## src/rtl/cp_bypass_ctrl_pkg.sv

```systemverilog
// Shared CP bypass constants: result-source codes and register index width,
// mirroring the shared CP definitions so every bypass block agrees on encoding.
package cp_bypass_ctrl_pkg;

   localparam int DEF_CP_RF_INDEX_WIDTH = 5;

   typedef logic [1:0] bp_src_t;

   localparam bp_src_t RISC24_CP_BYPASS_SRC_ALU    = 2'd0;
   localparam bp_src_t RISC24_CP_BYPASS_SRC_MUL    = 2'd1;
   localparam bp_src_t RISC24_CP_BYPASS_SRC_LSU    = 2'd2;
   localparam bp_src_t RISC24_CP_BYPASS_SRC_SHADOW = 2'd3;

endpackage

```

## src/rtl/cp_bypass_ctrl_cmp.sv

```systemverilog
// Per-port comparator: matches one IF read port against the ID entry and
// forwards the producer's result source as the bypass select.
module cp_bypass_cmp
   import cp_bypass_ctrl_pkg::*;
#(
   parameter int RF_INDEX_WIDTH = DEF_CP_RF_INDEX_WIDTH
) (
   input  logic                      if_valid,
   input  logic                      read_en,
   input  logic [RF_INDEX_WIDTH-1:0] read_addr,
   input  logic                      id_valid,
   input  logic [RF_INDEX_WIDTH-1:0] id_dest,
   input  bp_src_t                   id_src,
   output logic                      match,
   output bp_src_t                   sel
);

   // id_valid already excludes r0, so no explicit zero check is needed here
   assign match = if_valid && read_en && id_valid && (read_addr == id_dest);
   assign sel   = match ? id_src : RISC24_CP_BYPASS_SRC_ALU;

endmodule

```

## src/rtl/cp_bypass_ctrl.sv

```systemverilog
// IF-stage bypass/hazard control: tracks the ID-stage producer, registers
// per-port bypass flags/selects for cp_bypass, and requests load-use bubbles.
module cp_bypass_ctrl
   import cp_bypass_ctrl_pkg::*;
#(
   parameter int RF_INDEX_WIDTH = DEF_CP_RF_INDEX_WIDTH,
   parameter int LOAD_USE_STALL = 0
) (
   input  logic                      iClk,
   input  logic                      iReset_n,
   input  logic                      iIF_Valid,
   input  logic [RF_INDEX_WIDTH-1:0] iIF_RF_Read_Addr_A,
   input  logic [RF_INDEX_WIDTH-1:0] iIF_RF_Read_Addr_B,
   input  logic                      iIF_Read_En_A,
   input  logic                      iIF_Read_En_B,
   input  logic [RF_INDEX_WIDTH-1:0] iIF_Write_Addr,
   input  logic                      iIF_Write_En,
   input  logic [1:0]                iIF_Result_Src,
   input  logic                      iStall,
   input  logic                      iFlush,
   output logic                      oIF_BP_Bypass_Read_A,
   output logic                      oIF_BP_Bypass_Read_B,
   output logic [1:0]                oIF_BP_Bypass_Sel_A,
   output logic [1:0]                oIF_BP_Bypass_Sel_B,
   output logic                      oHazard_Stall
);

   logic                      id_valid;
   logic [RF_INDEX_WIDTH-1:0] id_dest;
   bp_src_t                   id_src;

   logic    match_a;
   logic    match_b;
   bp_src_t sel_a;
   bp_src_t sel_b;
   logic    issue_valid;

   cp_bypass_cmp #(.RF_INDEX_WIDTH(RF_INDEX_WIDTH)) u_cmp_a (
      .if_valid  (iIF_Valid),
      .read_en   (iIF_Read_En_A),
      .read_addr (iIF_RF_Read_Addr_A),
      .id_valid  (id_valid),
      .id_dest   (id_dest),
      .id_src    (id_src),
      .match     (match_a),
      .sel       (sel_a)
   );

   cp_bypass_cmp #(.RF_INDEX_WIDTH(RF_INDEX_WIDTH)) u_cmp_b (
      .if_valid  (iIF_Valid),
      .read_en   (iIF_Read_En_B),
      .read_addr (iIF_RF_Read_Addr_B),
      .id_valid  (id_valid),
      .id_dest   (id_dest),
      .id_src    (id_src),
      .match     (match_b),
      .sel       (sel_b)
   );

   assign oHazard_Stall = (LOAD_USE_STALL != 0) && (match_a || match_b) &&
                          (id_src == RISC24_CP_BYPASS_SRC_LSU) && !iFlush;

   assign issue_valid = iIF_Valid && iIF_Write_En && (iIF_Write_Addr != '0);

   always_ff @(posedge iClk or negedge iReset_n) begin
      if (!iReset_n) begin
         id_valid             <= 1'b0;
         id_dest              <= '0;
         id_src               <= RISC24_CP_BYPASS_SRC_ALU;
         oIF_BP_Bypass_Read_A <= 1'b0;
         oIF_BP_Bypass_Read_B <= 1'b0;
         oIF_BP_Bypass_Sel_A  <= RISC24_CP_BYPASS_SRC_ALU;
         oIF_BP_Bypass_Sel_B  <= RISC24_CP_BYPASS_SRC_ALU;
      end else if (iFlush) begin
         id_valid             <= 1'b0;
         oIF_BP_Bypass_Read_A <= 1'b0;
         oIF_BP_Bypass_Read_B <= 1'b0;
         oIF_BP_Bypass_Sel_A  <= RISC24_CP_BYPASS_SRC_ALU;
         oIF_BP_Bypass_Sel_B  <= RISC24_CP_BYPASS_SRC_ALU;
      end else if (iStall) begin
         id_valid <= id_valid;
      end else if (oHazard_Stall) begin
         // bubble: the held IF instruction later sees the load at distance 2,
         // which the RF write-port bypass covers without a flag
         id_valid             <= 1'b0;
         oIF_BP_Bypass_Read_A <= 1'b0;
         oIF_BP_Bypass_Read_B <= 1'b0;
         oIF_BP_Bypass_Sel_A  <= RISC24_CP_BYPASS_SRC_ALU;
         oIF_BP_Bypass_Sel_B  <= RISC24_CP_BYPASS_SRC_ALU;
      end else begin
         id_valid             <= issue_valid;
         id_dest              <= iIF_Write_Addr;
         id_src               <= iIF_Result_Src;
         oIF_BP_Bypass_Read_A <= match_a;
         oIF_BP_Bypass_Read_B <= match_b;
         oIF_BP_Bypass_Sel_A  <= sel_a;
         oIF_BP_Bypass_Sel_B  <= sel_b;
      end
   end

endmodule

```

## config.mk

```make
export PLATFORM = ihp-sg13g2
export DESIGN_NAME = cp_bypass_ctrl
export DESIGN_NICKNAME = d
export VERILOG_FILES = /design/src/rtl/cp_bypass_ctrl_pkg.sv /design/src/rtl/cp_bypass_ctrl_cmp.sv /design/src/rtl/cp_bypass_ctrl.sv
export SDC_FILE = /design/constraint.sdc
export NUM_CORES = 1
export LEC_CHECK = 0
export ABC_AREA = 1
export BUFFER_PORTS_ARGS = -buffer_cell sg13g2_buf_2
export CAP_MARGIN = 5
export CORE_AREA = 18 18 81 84
export CTS_BUF_LIST = sg13g2_buf_4
export DETAILED_ROUTE_END_ITERATION = 10
export DIE_AREA = 0 0 99 102
export SLEW_MARGIN = 20
export SYNTH_ARGS = -nofsm -noshare
export SYNTH_HDL_FRONTEND = slang
export SYNTH_SLANG_ARGS = --single-unit
```

## constraint.sdc

```tcl
create_clock -name iClk -period 2.1 [get_ports iClk]
set_clock_uncertainty 0.05 [all_clocks]
set_input_delay 0.525 -clock iClk [delete_from_list [all_inputs] [get_ports iClk]]
set_output_delay 0.525 -clock iClk [all_outputs]
set_load 0.005 [all_outputs]
```

==> summary.md, run 1 <==
| Metric | Value |
|---|---|
| Share of the synthesized area in the top cell type | 50.1% |
| Post-synthesis sequential area ratio | 50.1% |
| Postcts setup bufs | 0 |
| RSZ-0062 raised after global routing | no |
| Commonest non-fill, non-tap cells in the layout | 30 x buf_2, 21 x nand2_1, 14 x dfrbpq_1 |
| Placement Rows | 17 |
| Post-Syn Area per Cell | 15.7 sq um |
| Critical Path RT | 2.11 ns |
| Worst Reg2Reg Path Length in Cells | 5 |
| Routed wl Metal3 | 1.31 mm |
| CP bufs+invs | 2 |
| IO Pins | 32 |
| Final setup fails | 0 |
| Initial DRC Count | 15 |
| Synth cell types | 19 |
| CP max-delay cell | mux2_1 |
| Fraction of layout cells with a size suffix above 1 | 35.5% |
| Hold-fix buffers, CTS | 0 |
| Post-DRT Antenna Nets | 0 |
| First-pass GRT wire length | 4.16 mm |
| Root Buffer | buf_4 |
| Worst-skew pair later-pin latency | 0.17 ns |
| Die Footprint | 0.0101 sq mm |
| Tap cells | 0 |
| TritonRoute pass-1 iters | 4 |
| Initial antenna violation count | 0 |
| Final worst-path cycle share | 51.2% |
| Relative slew slack | 91.5% |
| PnR worst setup slack | 1.03 ns |
| Area leader, netlist | dfrbpq_1 |
| Max-cap violations | 0 |
| Gate Count Post-Synth | 87 |
| Largest net degree at the start of global routing | 9 |
| Reg-to-reg startpoint | id_dest[1] |
| Height of the die | 102 microns |
| Post-synth design cell area | 0.00137 sq mm |
| Vias per inst | 5.06 |
| Slew Limit Fails | 0 |
| Initial core utilization | 34.1% |
| Metal4 wire len | 0 microns |
| Mapped Nets | 112 |
| GP Congestion | 0.523 |
| Layout fillers | 261 |
| Worst Setup End Kind | flip-flop |
| Wl on Metal2 | 1.31 mm |
| Area of the multi-input gates | 606 sq um |
| Status | finished clean |
| CTS tree | done |
| Post-route insts no fill | 121 |
| Hold_sp | oIF_BP_Bypass_Sel_B[0] |
| Hold endpoint | oIF_BP_Bypass_Sel_B[0] |
| Crit-path max cell delay | 0.20 ns |
| PwrDens | 333 mW/mm^2 |
| Setup_tns | 0 ns |
| Hold crit path type | flip-flop to flip-flop |
| Hold path cells | 2 |
| GRT Total Usage | 3.91% |
| Synth Register Bits | 14 |
| Least-Margin Pin Slew | 0.213 ns |
| Crit-path cells | buf_2 -> nor2_2 -> buf_1 -> mux2_1 |
| Placed Cells incl. Taps | 118 |
| FF/Latch Area | 686 sq um |
| WL final | 2.62 mm |
| Grt ovf | 0 |
| Number of H-tree levels | 1 |
| Post-layout min period | 1.07 ns |
| CP Data Arrival Time | 1.08 ns |
| Pre-CTS WS | 0.850 ns |
| IO buf count | 30 |
| Fmax | 931 MHz |
| Worst reg2reg endpoint | oIF_BP_Bypass_Sel_A[0] |
| Hpwl dp | 2.27 mm |
| TritonCTS Sinks | 14 |
| Clock slew at reported path FFs | 0.05 ns |
| Commonest non-fill, non-tap cell in the layout | buf_2 |
| Synth warn | 1 |
| Core area | 0.00401 sq mm |
| CP Launch Type | input port |
| Drt drc | 0 |
| Post-cts resize count | 0 |
| FF-to-FF setup slack | 1.29 ns |
| Top cells by area, synth | dfrbpq_1 50%, nand2_1 11%, xnor2_1 7.4% |
| Vias in the first global route | 676 |
| Critical path's top delay family | buffers and inverters |
| Antenna Cells | 0 |
| Final nets | 148 |
| Number of vias after detailed routing | 612 |
| CTS Buffer Depth | 2 |
| Die W | 99 microns |
| P_leak | 152 nW |
| Max-fanout violation count | 0 |
| Max VDD drop | 3.39 mV |
| CP Max Fanout | 8 |
| Crit path kind | input port to flip-flop |
| Routed WL per cell | 21.6 microns |
| Area Growth Syn to Fin | 23.6% |
| Cts bufs inserted | 3 |
| Final hold vios | 0 |
==> routing by layer <==
layer,global-route usage (%),share of wire (%)
Metal5,0,0
Metal4,0,0
Metal3,7.13,50
Metal2,8.60,50
==> cell families after synthesis <==
logic type	synth area share, %
buffers and inverters	5.04
DFF	50.1
and+or+nand+nor	26.5
muxes	5.31
AOI/OAI and AO/OA	3.98
other	0.531
xor gates and xnor gates	8.49
==> area by class of cell <==
| cell class | count | area share [%] |
|---|---|---|
| Clock buffer | 3 | 2.58 |
| Inverter | 10 | 3.65 |
| Multi-Input combinational cell | 61 | 35.8 |
| Sequential cell | 14 | 40.6 |
| Tie cell | 1 | 0.429 |
| Timing Repair Buffer | 32 | 17.0 |
==> worst reg2reg max path: stages (launching register included) <==
cell and delay (ns):
dfrbpq_1 0.23, xnor2_1 0.12, nand2_1 0.09, nor2_2 0.09, nand3_1 0.08, nand2_1 0.04
==> stage by stage <==
stage	hold WS (ns)	area, sq um	util [%]	total power, W
2_1_floorplan	0.228	1370	-	0.000435
3_3_place_gp	0.234	1650	41.1	0.000463
3_5_place_dp	0.238	1650	41.1	0.000466
4_1_cts	0.252	1690	42.2	0.000568
5_1_grt	0.271	1690	42.2	0.000591
6_report	0.247	1690	42.2	0.000564
==> sequential cells by signal, indices dropped and copies added (netlist names) <==
register              count
id_dest                   5
oIF_BP_Bypass_Read_A      1
oIF_BP_Bypass_Sel_B       2
id_src                    2
oIF_BP_Bypass_Sel_A       2
id_valid                  1
oIF_BP_Bypass_Read_B      1
==> power breakdown <==
part           switching (W)  internal, W
registers          0.0000117     0.000379
clock network      0.0000498    0.0000526
logic              0.0000324    0.0000379
==> cell usage after synthesis <==
cell type / number
tielo: 1
nor4_1: 1
inv_4: 1
a21oi_1: 2
o21ai_1: 4
dfrbpq_1: 14
nor2_1: 6
inv_2: 1
nor2_2: 5
buf_1: 1
inv_1: 8
xnor2_1: 7
nor2b_2: 1
nand2_2: 2
nand3_1: 6
xor2_1: 1
mux2_1: 4
nand2_1: 21
nand3b_1: 1
==> worst max-delay path by stage <==
stage          slack, ns                     end  cells past startpoint  startpoint
3_5_place_dp        0.85               id_src[1]                      4      iFlush
6_report            1.03               id_src[1]                      4      iFlush
2_1_floorplan       1.06  oIF_BP_Bypass_Sel_B[0]                      6   iIF_Valid
5_1_grt             0.98               id_src[1]                      4      iFlush
4_1_cts             1.04               id_src[1]                      4      iFlush
3_3_place_gp        0.86               id_src[0]                      4      iFlush
Note: power is estimated with default switching activity, not from simulation.
==> inputs of run 2 (changes only) <==
--- a/config.mk
+++ b/config.mk
@@ -5,7 +5,7 @@
 export SDC_FILE = /design/constraint.sdc
 export NUM_CORES = 1
 export LEC_CHECK = 0
-export ABC_AREA = 1
+export ABC_AREA = 0
 export BUFFER_PORTS_ARGS = -buffer_cell sg13g2_buf_2
 export CAP_MARGIN = 5
 export CORE_AREA = 18 18 81 84
==> constraint.sdc (replaced) <==
create_clock -name iClk -period 0.9 [get_ports iClk]
set_clock_uncertainty 0.05 [all_clocks]
set_input_delay 0.225 -clock iClk [delete_from_list [all_inputs] [get_ports iClk]]
set_output_delay 0.225 -clock iClk [all_outputs]
set_load 0.005 [all_outputs]
==> summary.md, run 2 <==
| Metric | Value |
|---|---|
| Max-fanout violation count | 0 (unchanged) |
| Post-Syn Area per Cell | 22.0 sq um (was 15.7 sq um) |
| CTS tree | done (unchanged) |
| Pre-CTS WS | -0.119 ns (was 0.850 ns) |
| Final nets | 129 (was 148) |
| Setup_tns | -0.0304 ns (was 0 ns) |
| Vias in the first global route | 614 (was 676) |
| Worst-skew pair later-pin latency | 0.17 ns (about the same) |
| Gate Count Post-Synth | 57 (was 87) |
| Synth warn | 1 (unchanged) |
| TritonRoute pass-1 iters | 4 (unchanged) |
| Max VDD drop | 5.77 mV (was 3.39 mV) |
| Commonest cells in the netlist | 14 x dfrbpq_1, 7 x mux2_2, 6 x a21o_1, 6 x xnor2_1 (was 21 x nand2_1, 14 x dfrbpq_1, 8 x inv_1, 7 x xnor2_1) |
| IO Pins | 32 (unchanged) |
| Relative slew slack | 92.4% (was 91.5%) |
| Critical Path RT | 0.91 ns (was 2.11 ns) |
| Hold-fix buffers, CTS | 0 (unchanged) |
| Initial DRC Count | 26 (was 15) |
| Failing checks | setup timing |
| Sw Share | 15.7% (was 16.6%) |
| Max-cap violations | 0 (unchanged) |
| Share of the synthesized area in the top cell type | 54.8% (was 50.1%) |
| GRT Total Usage | 3.67% (was 3.91%) |
| Cts bufs inserted | 3 (unchanged) |
| Core area | 0.00401 sq mm (unchanged) |
| Fraction of layout cells with a size suffix above 1 | 47.1% (was 35.5%) |
| Final Core Density | 41.9% (was 42.2%) |
| Area leader, netlist | dfrbpq_1 (unchanged) |
| P_int | 0.00113 W (was 0.000470 W) |
| Final worst-path cycle share | 102% |
| CP Data Arrival Time | 0.93 ns (was 1.08 ns) |
| Drt drc | 0 (unchanged) |
| Final setup fails | 3 (was 0) |
| Die Footprint | 0.0101 sq mm (unchanged) |
| Tap cells | 0 (unchanged) |
| Reg with most FFs | id_dest (unchanged) |
| Clock slew at reported path FFs | 0.05 ns (about the same) |
| Finished Cell Area | 0.00168 sq mm (was 0.00169 sq mm) |
| Clock power share | 18.1% (was 18.2%) |
| Number of vias after detailed routing | 521 (was 612) |
| Prevailing post-synth register cell | dfrbpq_1 (unchanged) |
| Logic pwr share | 13.3% (was 12.5%) |
| P_leak | 155 nW (was 152 nW) |
| Initial core utilization | 31.2% (was 34.1%) |
| Routed WL per cell | 25.5 microns (was 21.6 microns) |
| Mapped Nets | 82 (was 112) |
| Area Growth Syn to Fin | 34.1% (was 23.6%) |
| Max FFs per register | 5 (unchanged) |
| Post-DRT Antenna Nets | 0 (unchanged) |
| Flop pwr share | 68.6% (was 69.3%) |
| GP Congestion | 0.477 (was 0.523) |
| Slew Limit Fails | 0 (unchanged) |
| Antenna Cells | 0 (unchanged) |
| Post-layout min period | 0.915 ns |
| Fmax | 1090 MHz |
| CP Max Fanout | 3 (was 8) |
| Root Buffer | buf_4 (unchanged) |
| Number of H-tree levels | 1 (unchanged) |
| Largest net degree at the start of global routing | 9 (unchanged) |
| Synth cell types | 18 (was 19) |
| Commonest non-fill, non-tap cell in the layout | buf_2 (unchanged) |
| Final hold vios | 0 (unchanged) |
| Commonest non-fill, non-tap cells in the layout | 31 x buf_2, 11 x dfrbpq_1, 11 x buf_1 (was 30 x buf_2, 21 x nand2_1, 14 x dfrbpq_1) |
| Top cells by area, synth | dfrbpq_1 55%, mux2_2 11%, xnor2_1 7.0% (was dfrbpq_1 50%, nand2_1 11%, xnor2_1 7.4%) |
| Worst Setup End Kind | flip-flop (unchanged) |
| Grt ovf | 0 (unchanged) |
| Hold crit path type | input port to flip-flop (was flip-flop to flip-flop) |
| WL final | 2.60 mm (was 2.62 mm) |
| RSZ-0062 raised after global routing | yes (was no) |
| Count leader, synth | dfrbpq_1 (was nand2_1) |
| Placement Rows | 17 (unchanged) |
| Crit path kind | flip-flop to flip-flop (was input port to flip-flop) |
| Die W | 99 microns (unchanged) |
| Post-synth design cell area | 0.00125 sq mm (was 0.00137 sq mm) |
| Status | finished with violations (was finished clean) |
| Initial antenna violation count | 0 (unchanged) |
| First-pass GRT wire length | 3.95 mm (was 4.16 mm) |
| PwrDens | 799 mW/mm^2 (was 333 mW/mm^2) |
| Hpwl dp | 2.26 mm (was 2.27 mm) |
| Height of the die | 102 microns (unchanged) |
| CP Launch Type | flip-flop (was input port) |
| Least-Margin Pin Slew | 0.192 ns (was 0.213 ns) |
| Post-synthesis sequential area ratio | 54.8% (was 50.1%) |
| Vias per inst | 5.11 (was 5.06) |
| CTS Buffer Depth | 2 (unchanged) |
| PnR worst setup slack | -0.0150 ns (was 1.03 ns) |
| Net switching power | 0.000211 W (was 0.0000938 W) |
| Post-placement cell area | 0.00161 sq mm (was 0.00165 sq mm) |
| TritonCTS Sinks | 14 (unchanged) |
| Total chip power | 0.00134 W (was 0.000564 W) |
| IO buf count | 30 (unchanged) |
| Synth Register Bits | 14 (unchanged) |
## run 2: changes by cell type after synthesis, moves of 5 or more
cell / change
nand2_1: -20
inv_1: -7
mux2_2: +7
a21o_1: +6
nor2_1: -5
## run 2: layout make-up
cell class / count / area [sq um]
multi-input combinational: 40 / 546
clock buffer: 3 / 43.5
tie: 1 / 7.26
fill: 248 / 2330
inverter: 1 / 5.44
sequential: 14 / 691
timing repair buffer: 43 / 385
## run 2: power groups by stage
| stage | Sequential (W) | Clock (W) | Combinational (W) |
|---|---|---|---|
| after floorplan | 0.000922 | 0 | 0.0000911 |
| after global placement | 0.000926 | 0 | 0.000170 |
| after detailed placement | 0.000927 | 0 | 0.000173 |
| after CTS | 0.000917 | 0.000247 | 0.000177 |
| after global routing | 0.000923 | 0.000267 | 0.000196 |
| final | 0.000919 | 0.000243 | 0.000178 |
## run 2: path summary, 6_finish.rpt
| kind | startpoint | depth (start not counted) | slack, ns | to |
|---|---|---|---|---|
| setup / recovery | id_dest[4] | 4 | -0.02 | oIF_BP_Bypass_Sel_A[0] |
| hold / removal | iIF_Write_En | 3 | 0.19 | id_valid |
| setup reg to reg | id_dest[4] | 4 | -0.02 | oIF_BP_Bypass_Sel_A[0] |
| hold reg to reg | oIF_BP_Bypass_Read_B | 1 | 0.27 | oIF_BP_Bypass_Read_B |
| max in group asynchronous | iReset_n | 2 | 0.43 | id_dest[0] |
| min in group asynchronous | iReset_n | 1 | 0.25 | oIF_BP_Bypass_Sel_B[1] |
## run 2: what timing repair did
item	CTS	global route
setup endpoints to repair	6	6
setup buffers	1	1
gates resized for setup	1	2
pin swaps	9	10
## run 2: metrics by stage
step,hold slack [ns],std cells
final,0.188,102
after global routing,0.195,102
after CTS,0.190,101
after detailed placement,0.261,97
after global placement,0.249,97
after floorplan,0.228,57
## run 2: cell families (layout without fill, tap and decap cells)
group	after synthesis	in the layout	share of synthesized area [%]
xor gates and xnor gates	10	10	11.6
DFF	14	14	54.8
AOI/OAI and AO/OA	7	7	6.81
and+or+nand+nor	16	16	14.1
buffers and inverters	2	47	1.01
other	1	1	0.580
muxes	7	7	11.2
## run 2: critical path, stage by stage (launching register included)
cell and delay, ns:
dfrbpq_2 0.20, xnor2_1 0.09, nand4_1 0.14, nor4_2 0.18
a21o_1 0.15
## run 2: layer usage
metal   track usage, %  routed length, microns
Metal5               0                       0
Metal4               0                      11
Metal3            5.39                    1100
Metal2            9.73                    1490
==> inputs of run 3 (changes only) <==
--- a/config.mk
+++ b/config.mk
@@ -5,13 +5,16 @@
 export SDC_FILE = /design/constraint.sdc
 export NUM_CORES = 1
 export LEC_CHECK = 0
-export ABC_AREA = 0
+export ABC_AREA = 1
 export BUFFER_PORTS_ARGS = -buffer_cell sg13g2_buf_2
 export CAP_MARGIN = 5
-export CORE_AREA = 18 18 81 84
+export CELL_PAD_IN_SITES_DETAIL_PLACEMENT = 0
+export CELL_PAD_IN_SITES_GLOBAL_PLACEMENT = 1
+export CORE_MARGIN = 18
+export CORE_UTILIZATION = 35
 export CTS_BUF_LIST = sg13g2_buf_4
 export DETAILED_ROUTE_END_ITERATION = 10
-export DIE_AREA = 0 0 99 102
+export PLACE_DENSITY_LB_ADDON = 0.1
 export SLEW_MARGIN = 20
 export SYNTH_ARGS = -nofsm -noshare
 export SYNTH_HDL_FRONTEND = slang
==> summary.md, run 3 (same netlist as run 1, synthesis figures left out) <==
| Metric | Value |
|---|---|
| Clock power share | 18.7% (was 18.1%) |
| Final setup fails | 0 (was 3) |
| Initial antenna violation count | 0 (unchanged) |
| Max-fanout violation count | 0 (unchanged) |
| Clock slew at reported path FFs | 0.05 ns (about the same) |
| Initial core utilization | 36.5% (was 31.2%) |
| Root Buffer | buf_4 (unchanged) |
| Cts bufs inserted | 3 (unchanged) |
| Hold Slack | 0.171 ns (was 0.188 ns) |
| Area Growth Syn to Fin | 26.4% (was 34.1%) |
| Vias per inst | 4.98 (was 5.11) |
| CTS Buffer Depth | 2 (unchanged) |
| Flop pwr share | 68.7% (was 68.6%) |
| Critical Path RT | 0.91 ns (about the same) |
| Relative slew slack | 92.4% (about the same) |
| Least-Margin Pin Slew | 0.189 ns (was 0.192 ns) |
| Post-layout min period | 0.802 ns (was 0.915 ns) |
| Tap cells | 0 (unchanged) |
| Worst-skew pair later-pin latency | 0.17 ns (about the same) |
| Die W | 98.5 microns (was 99 microns) |
| Vias in the first global route | 672 (was 614) |
| Hold crit path type | input port to flip-flop (unchanged) |
| Wl on Metal2 | 1.45 mm (was 1.49 mm) |
| Setup_tns | 0 ns (was -0.0304 ns) |
| Logic pwr share | 12.6% (was 13.3%) |
| Max-cap violations | 0 (unchanged) |
| Worst path most repeated cell | nor2_1 |
| Routed wl Metal3 | 1.15 mm (was 1.10 mm) |
| Worst Setup End Kind | flip-flop (unchanged) |
| Reg with most FFs | id_dest (unchanged) |
| GP Congestion | 0.487 (was 0.477) |
| CP Data Arrival Time | 0.81 ns (was 0.93 ns) |
| CP Max Fanout | 3 (unchanged) |
| GRT Total Usage | 3.97% (was 3.67%) |
| Grt ovf | 0 (unchanged) |
| Crit-path max cell delay | 0.20 ns (about the same) |
| Crit path kind | flip-flop to flip-flop (unchanged) |
| Max VDD drop | 9.89 mV (was 5.77 mV) |
| Postcts setup bufs | 0 (was 1) |
| CP max-delay cell | dfrbpq_1 (was dfrbpq_2) |
| Final nets | 149 (was 129) |
| First-pass GRT wire length | 4.05 mm (was 3.95 mm) |
| Height of the die | 98.5 microns (was 102 microns) |
| Placed Cells incl. Taps | 119 (was 97) |
| Net switching power | 0.000224 W (was 0.000211 W) |
| IO Pins | 32 (unchanged) |
| Hpwl dp | 2.24 mm (was 2.26 mm) |
| Metal4 wire len | 7 microns (was 11 microns) |
| Largest net degree at the start of global routing | 9 (unchanged) |
| Commonest non-fill, non-tap cell in the layout | buf_2 (unchanged) |
| Core area | 0.00374 sq mm (was 0.00401 sq mm) |
| Status | finished clean (was finished with violations) |
| Drt drc | 0 (unchanged) |
| Die Footprint | 0.00971 sq mm (was 0.0101 sq mm) |
| Final worst-path cycle share | 89.1% (was 102%) |
| CP Launch Type | flip-flop (unchanged) |
| WL final | 2.61 mm (was 2.60 mm) |
| Crit-path cells | inv_2 -> nor2_1 -> nor2_1 -> nand2_2 -> nor2_2 -> nand3_1 -> nand2_1 (was xnor2_1 -> nand4_1 -> nor4_2 -> a21o_1) |
| P_int | 0.00110 W (was 0.00113 W) |
| Initial DRC Count | 16 (was 26) |
| Max FFs per register | 5 (unchanged) |
| TritonRoute pass-1 iters | 4 (unchanged) |
| Number of H-tree levels | 1 (unchanged) |
| Final hold vios | 0 (unchanged) |
| Post-route insts no fill | 122 (was 102) |
| Fmax | 1250 MHz (was 1090 MHz) |
| Slew Limit Fails | 0 (unchanged) |
| Final Core Density | 46.2% (was 41.9%) |
| Post-DRT Antenna Nets | 0 (unchanged) |
| Fraction of layout cells with a size suffix above 1 | 39.3% (was 47.1%) |
| P_leak | 133 nW (was 155 nW) |
| IO buf count | 30 (unchanged) |
| Hold-fix buffers, CTS | 0 (unchanged) |
| TritonCTS Sinks | 14 (unchanged) |
| PwrDens | 768 mW/mm^2 (was 799 mW/mm^2) |
| Sw Share | 16.9% (was 15.7%) |
| Layout fillers | 244 (was 248) |
| Routed WL per cell | 21.4 microns (was 25.5 microns) |
| Number of vias after detailed routing | 607 (was 521) |
| CTS tree | done (unchanged) |
| Placement Rows | 16 (was 17) |
| RSZ-0062 raised after global routing | no (was yes) |
| Commonest non-fill, non-tap cells in the layout | 30 x buf_2, 20 x nand2_1, 12 x dfrbpq_1 (was 31 x buf_2, 11 x dfrbpq_1, 11 x buf_1) |
| Antenna Cells | 0 (unchanged) |
==> run 3: repair_timing <==
action                                  4_1_cts  5_1_grt
endpoints found under the hold margin         0        0
endpoints found under the setup margin        0        1
resized for setup                             0        3
==> run 3: final timing paths <==
path	startpoint	endpoint	slack (ns)	cells past startpoint
worst max-delay path	id_dest[4]	oIF_BP_Bypass_Sel_A[0]	0.1	7
min in group asynchronous	iReset_n	id_dest[2]	0.26	1
worst max register to register	id_dest[4]	oIF_BP_Bypass_Sel_A[0]	0.1	7
max in group asynchronous	iReset_n	oIF_BP_Bypass_Sel_B[1]	0.37	2
worst min register to register	oIF_BP_Bypass_Sel_A[0]	oIF_BP_Bypass_Sel_A[0]	0.24	2
worst min-delay path	iIF_Write_Addr[4]	id_dest[4]	0.17	3
==> run 3: area by class of cell <==
cell class                 count  area (sq um)  share of cell area [%]
sequential                    14           689                    39.9
clock buffer                   3          43.5                    2.52
multi-input combinational     61           610                    35.3
tie                            1          7.26                   0.420
timing repair buffer          33           318                    18.4
inverter                      10          61.7                    3.57
==> run 3: critical path: cells and delay by family, from the launching register on <==
family                 cells  cell delay (ns)
AND/OR/NAND/NOR            6             0.40
buffers and inverters      1             0.04
flip-flops                 1             0.20
==> run 3: stage by stage <==
step	instance area [sq um]	worst slack [ns]	power [W]
final	1730	0.0981	0.00133
after global routing	1730	0.00773	0.00138
after CTS	1720	0.0829	0.00134
after detailed placement	1680	0.00437	0.00109
after global placement	1680	0.0000467	0.00109
after floorplan	1370	0.161	0.00102
==> run 3: metal layers <==
layer / vias up / part of all wire [%] / GRT usage (%)
Metal3: 6 / 44 / 6.47
Metal5: - / 0 / 0
Metal2: 245 / 56 / 9.83
Metal1: 356 / - / -
Metal4: 0 / 0.27 / 0
==> run 3: power groups by stage <==
stage	Combinational [W]	Clock (W)	Sequential, W
floorplan	0.0000998	0	0.000915
global placement	0.000168	0	0.000923
detailed placement	0.000168	0	0.000923
CTS	0.000169	0.000256	0.000911
global route	0.000188	0.000276	0.000916
finish	0.000167	0.000248	0.000913
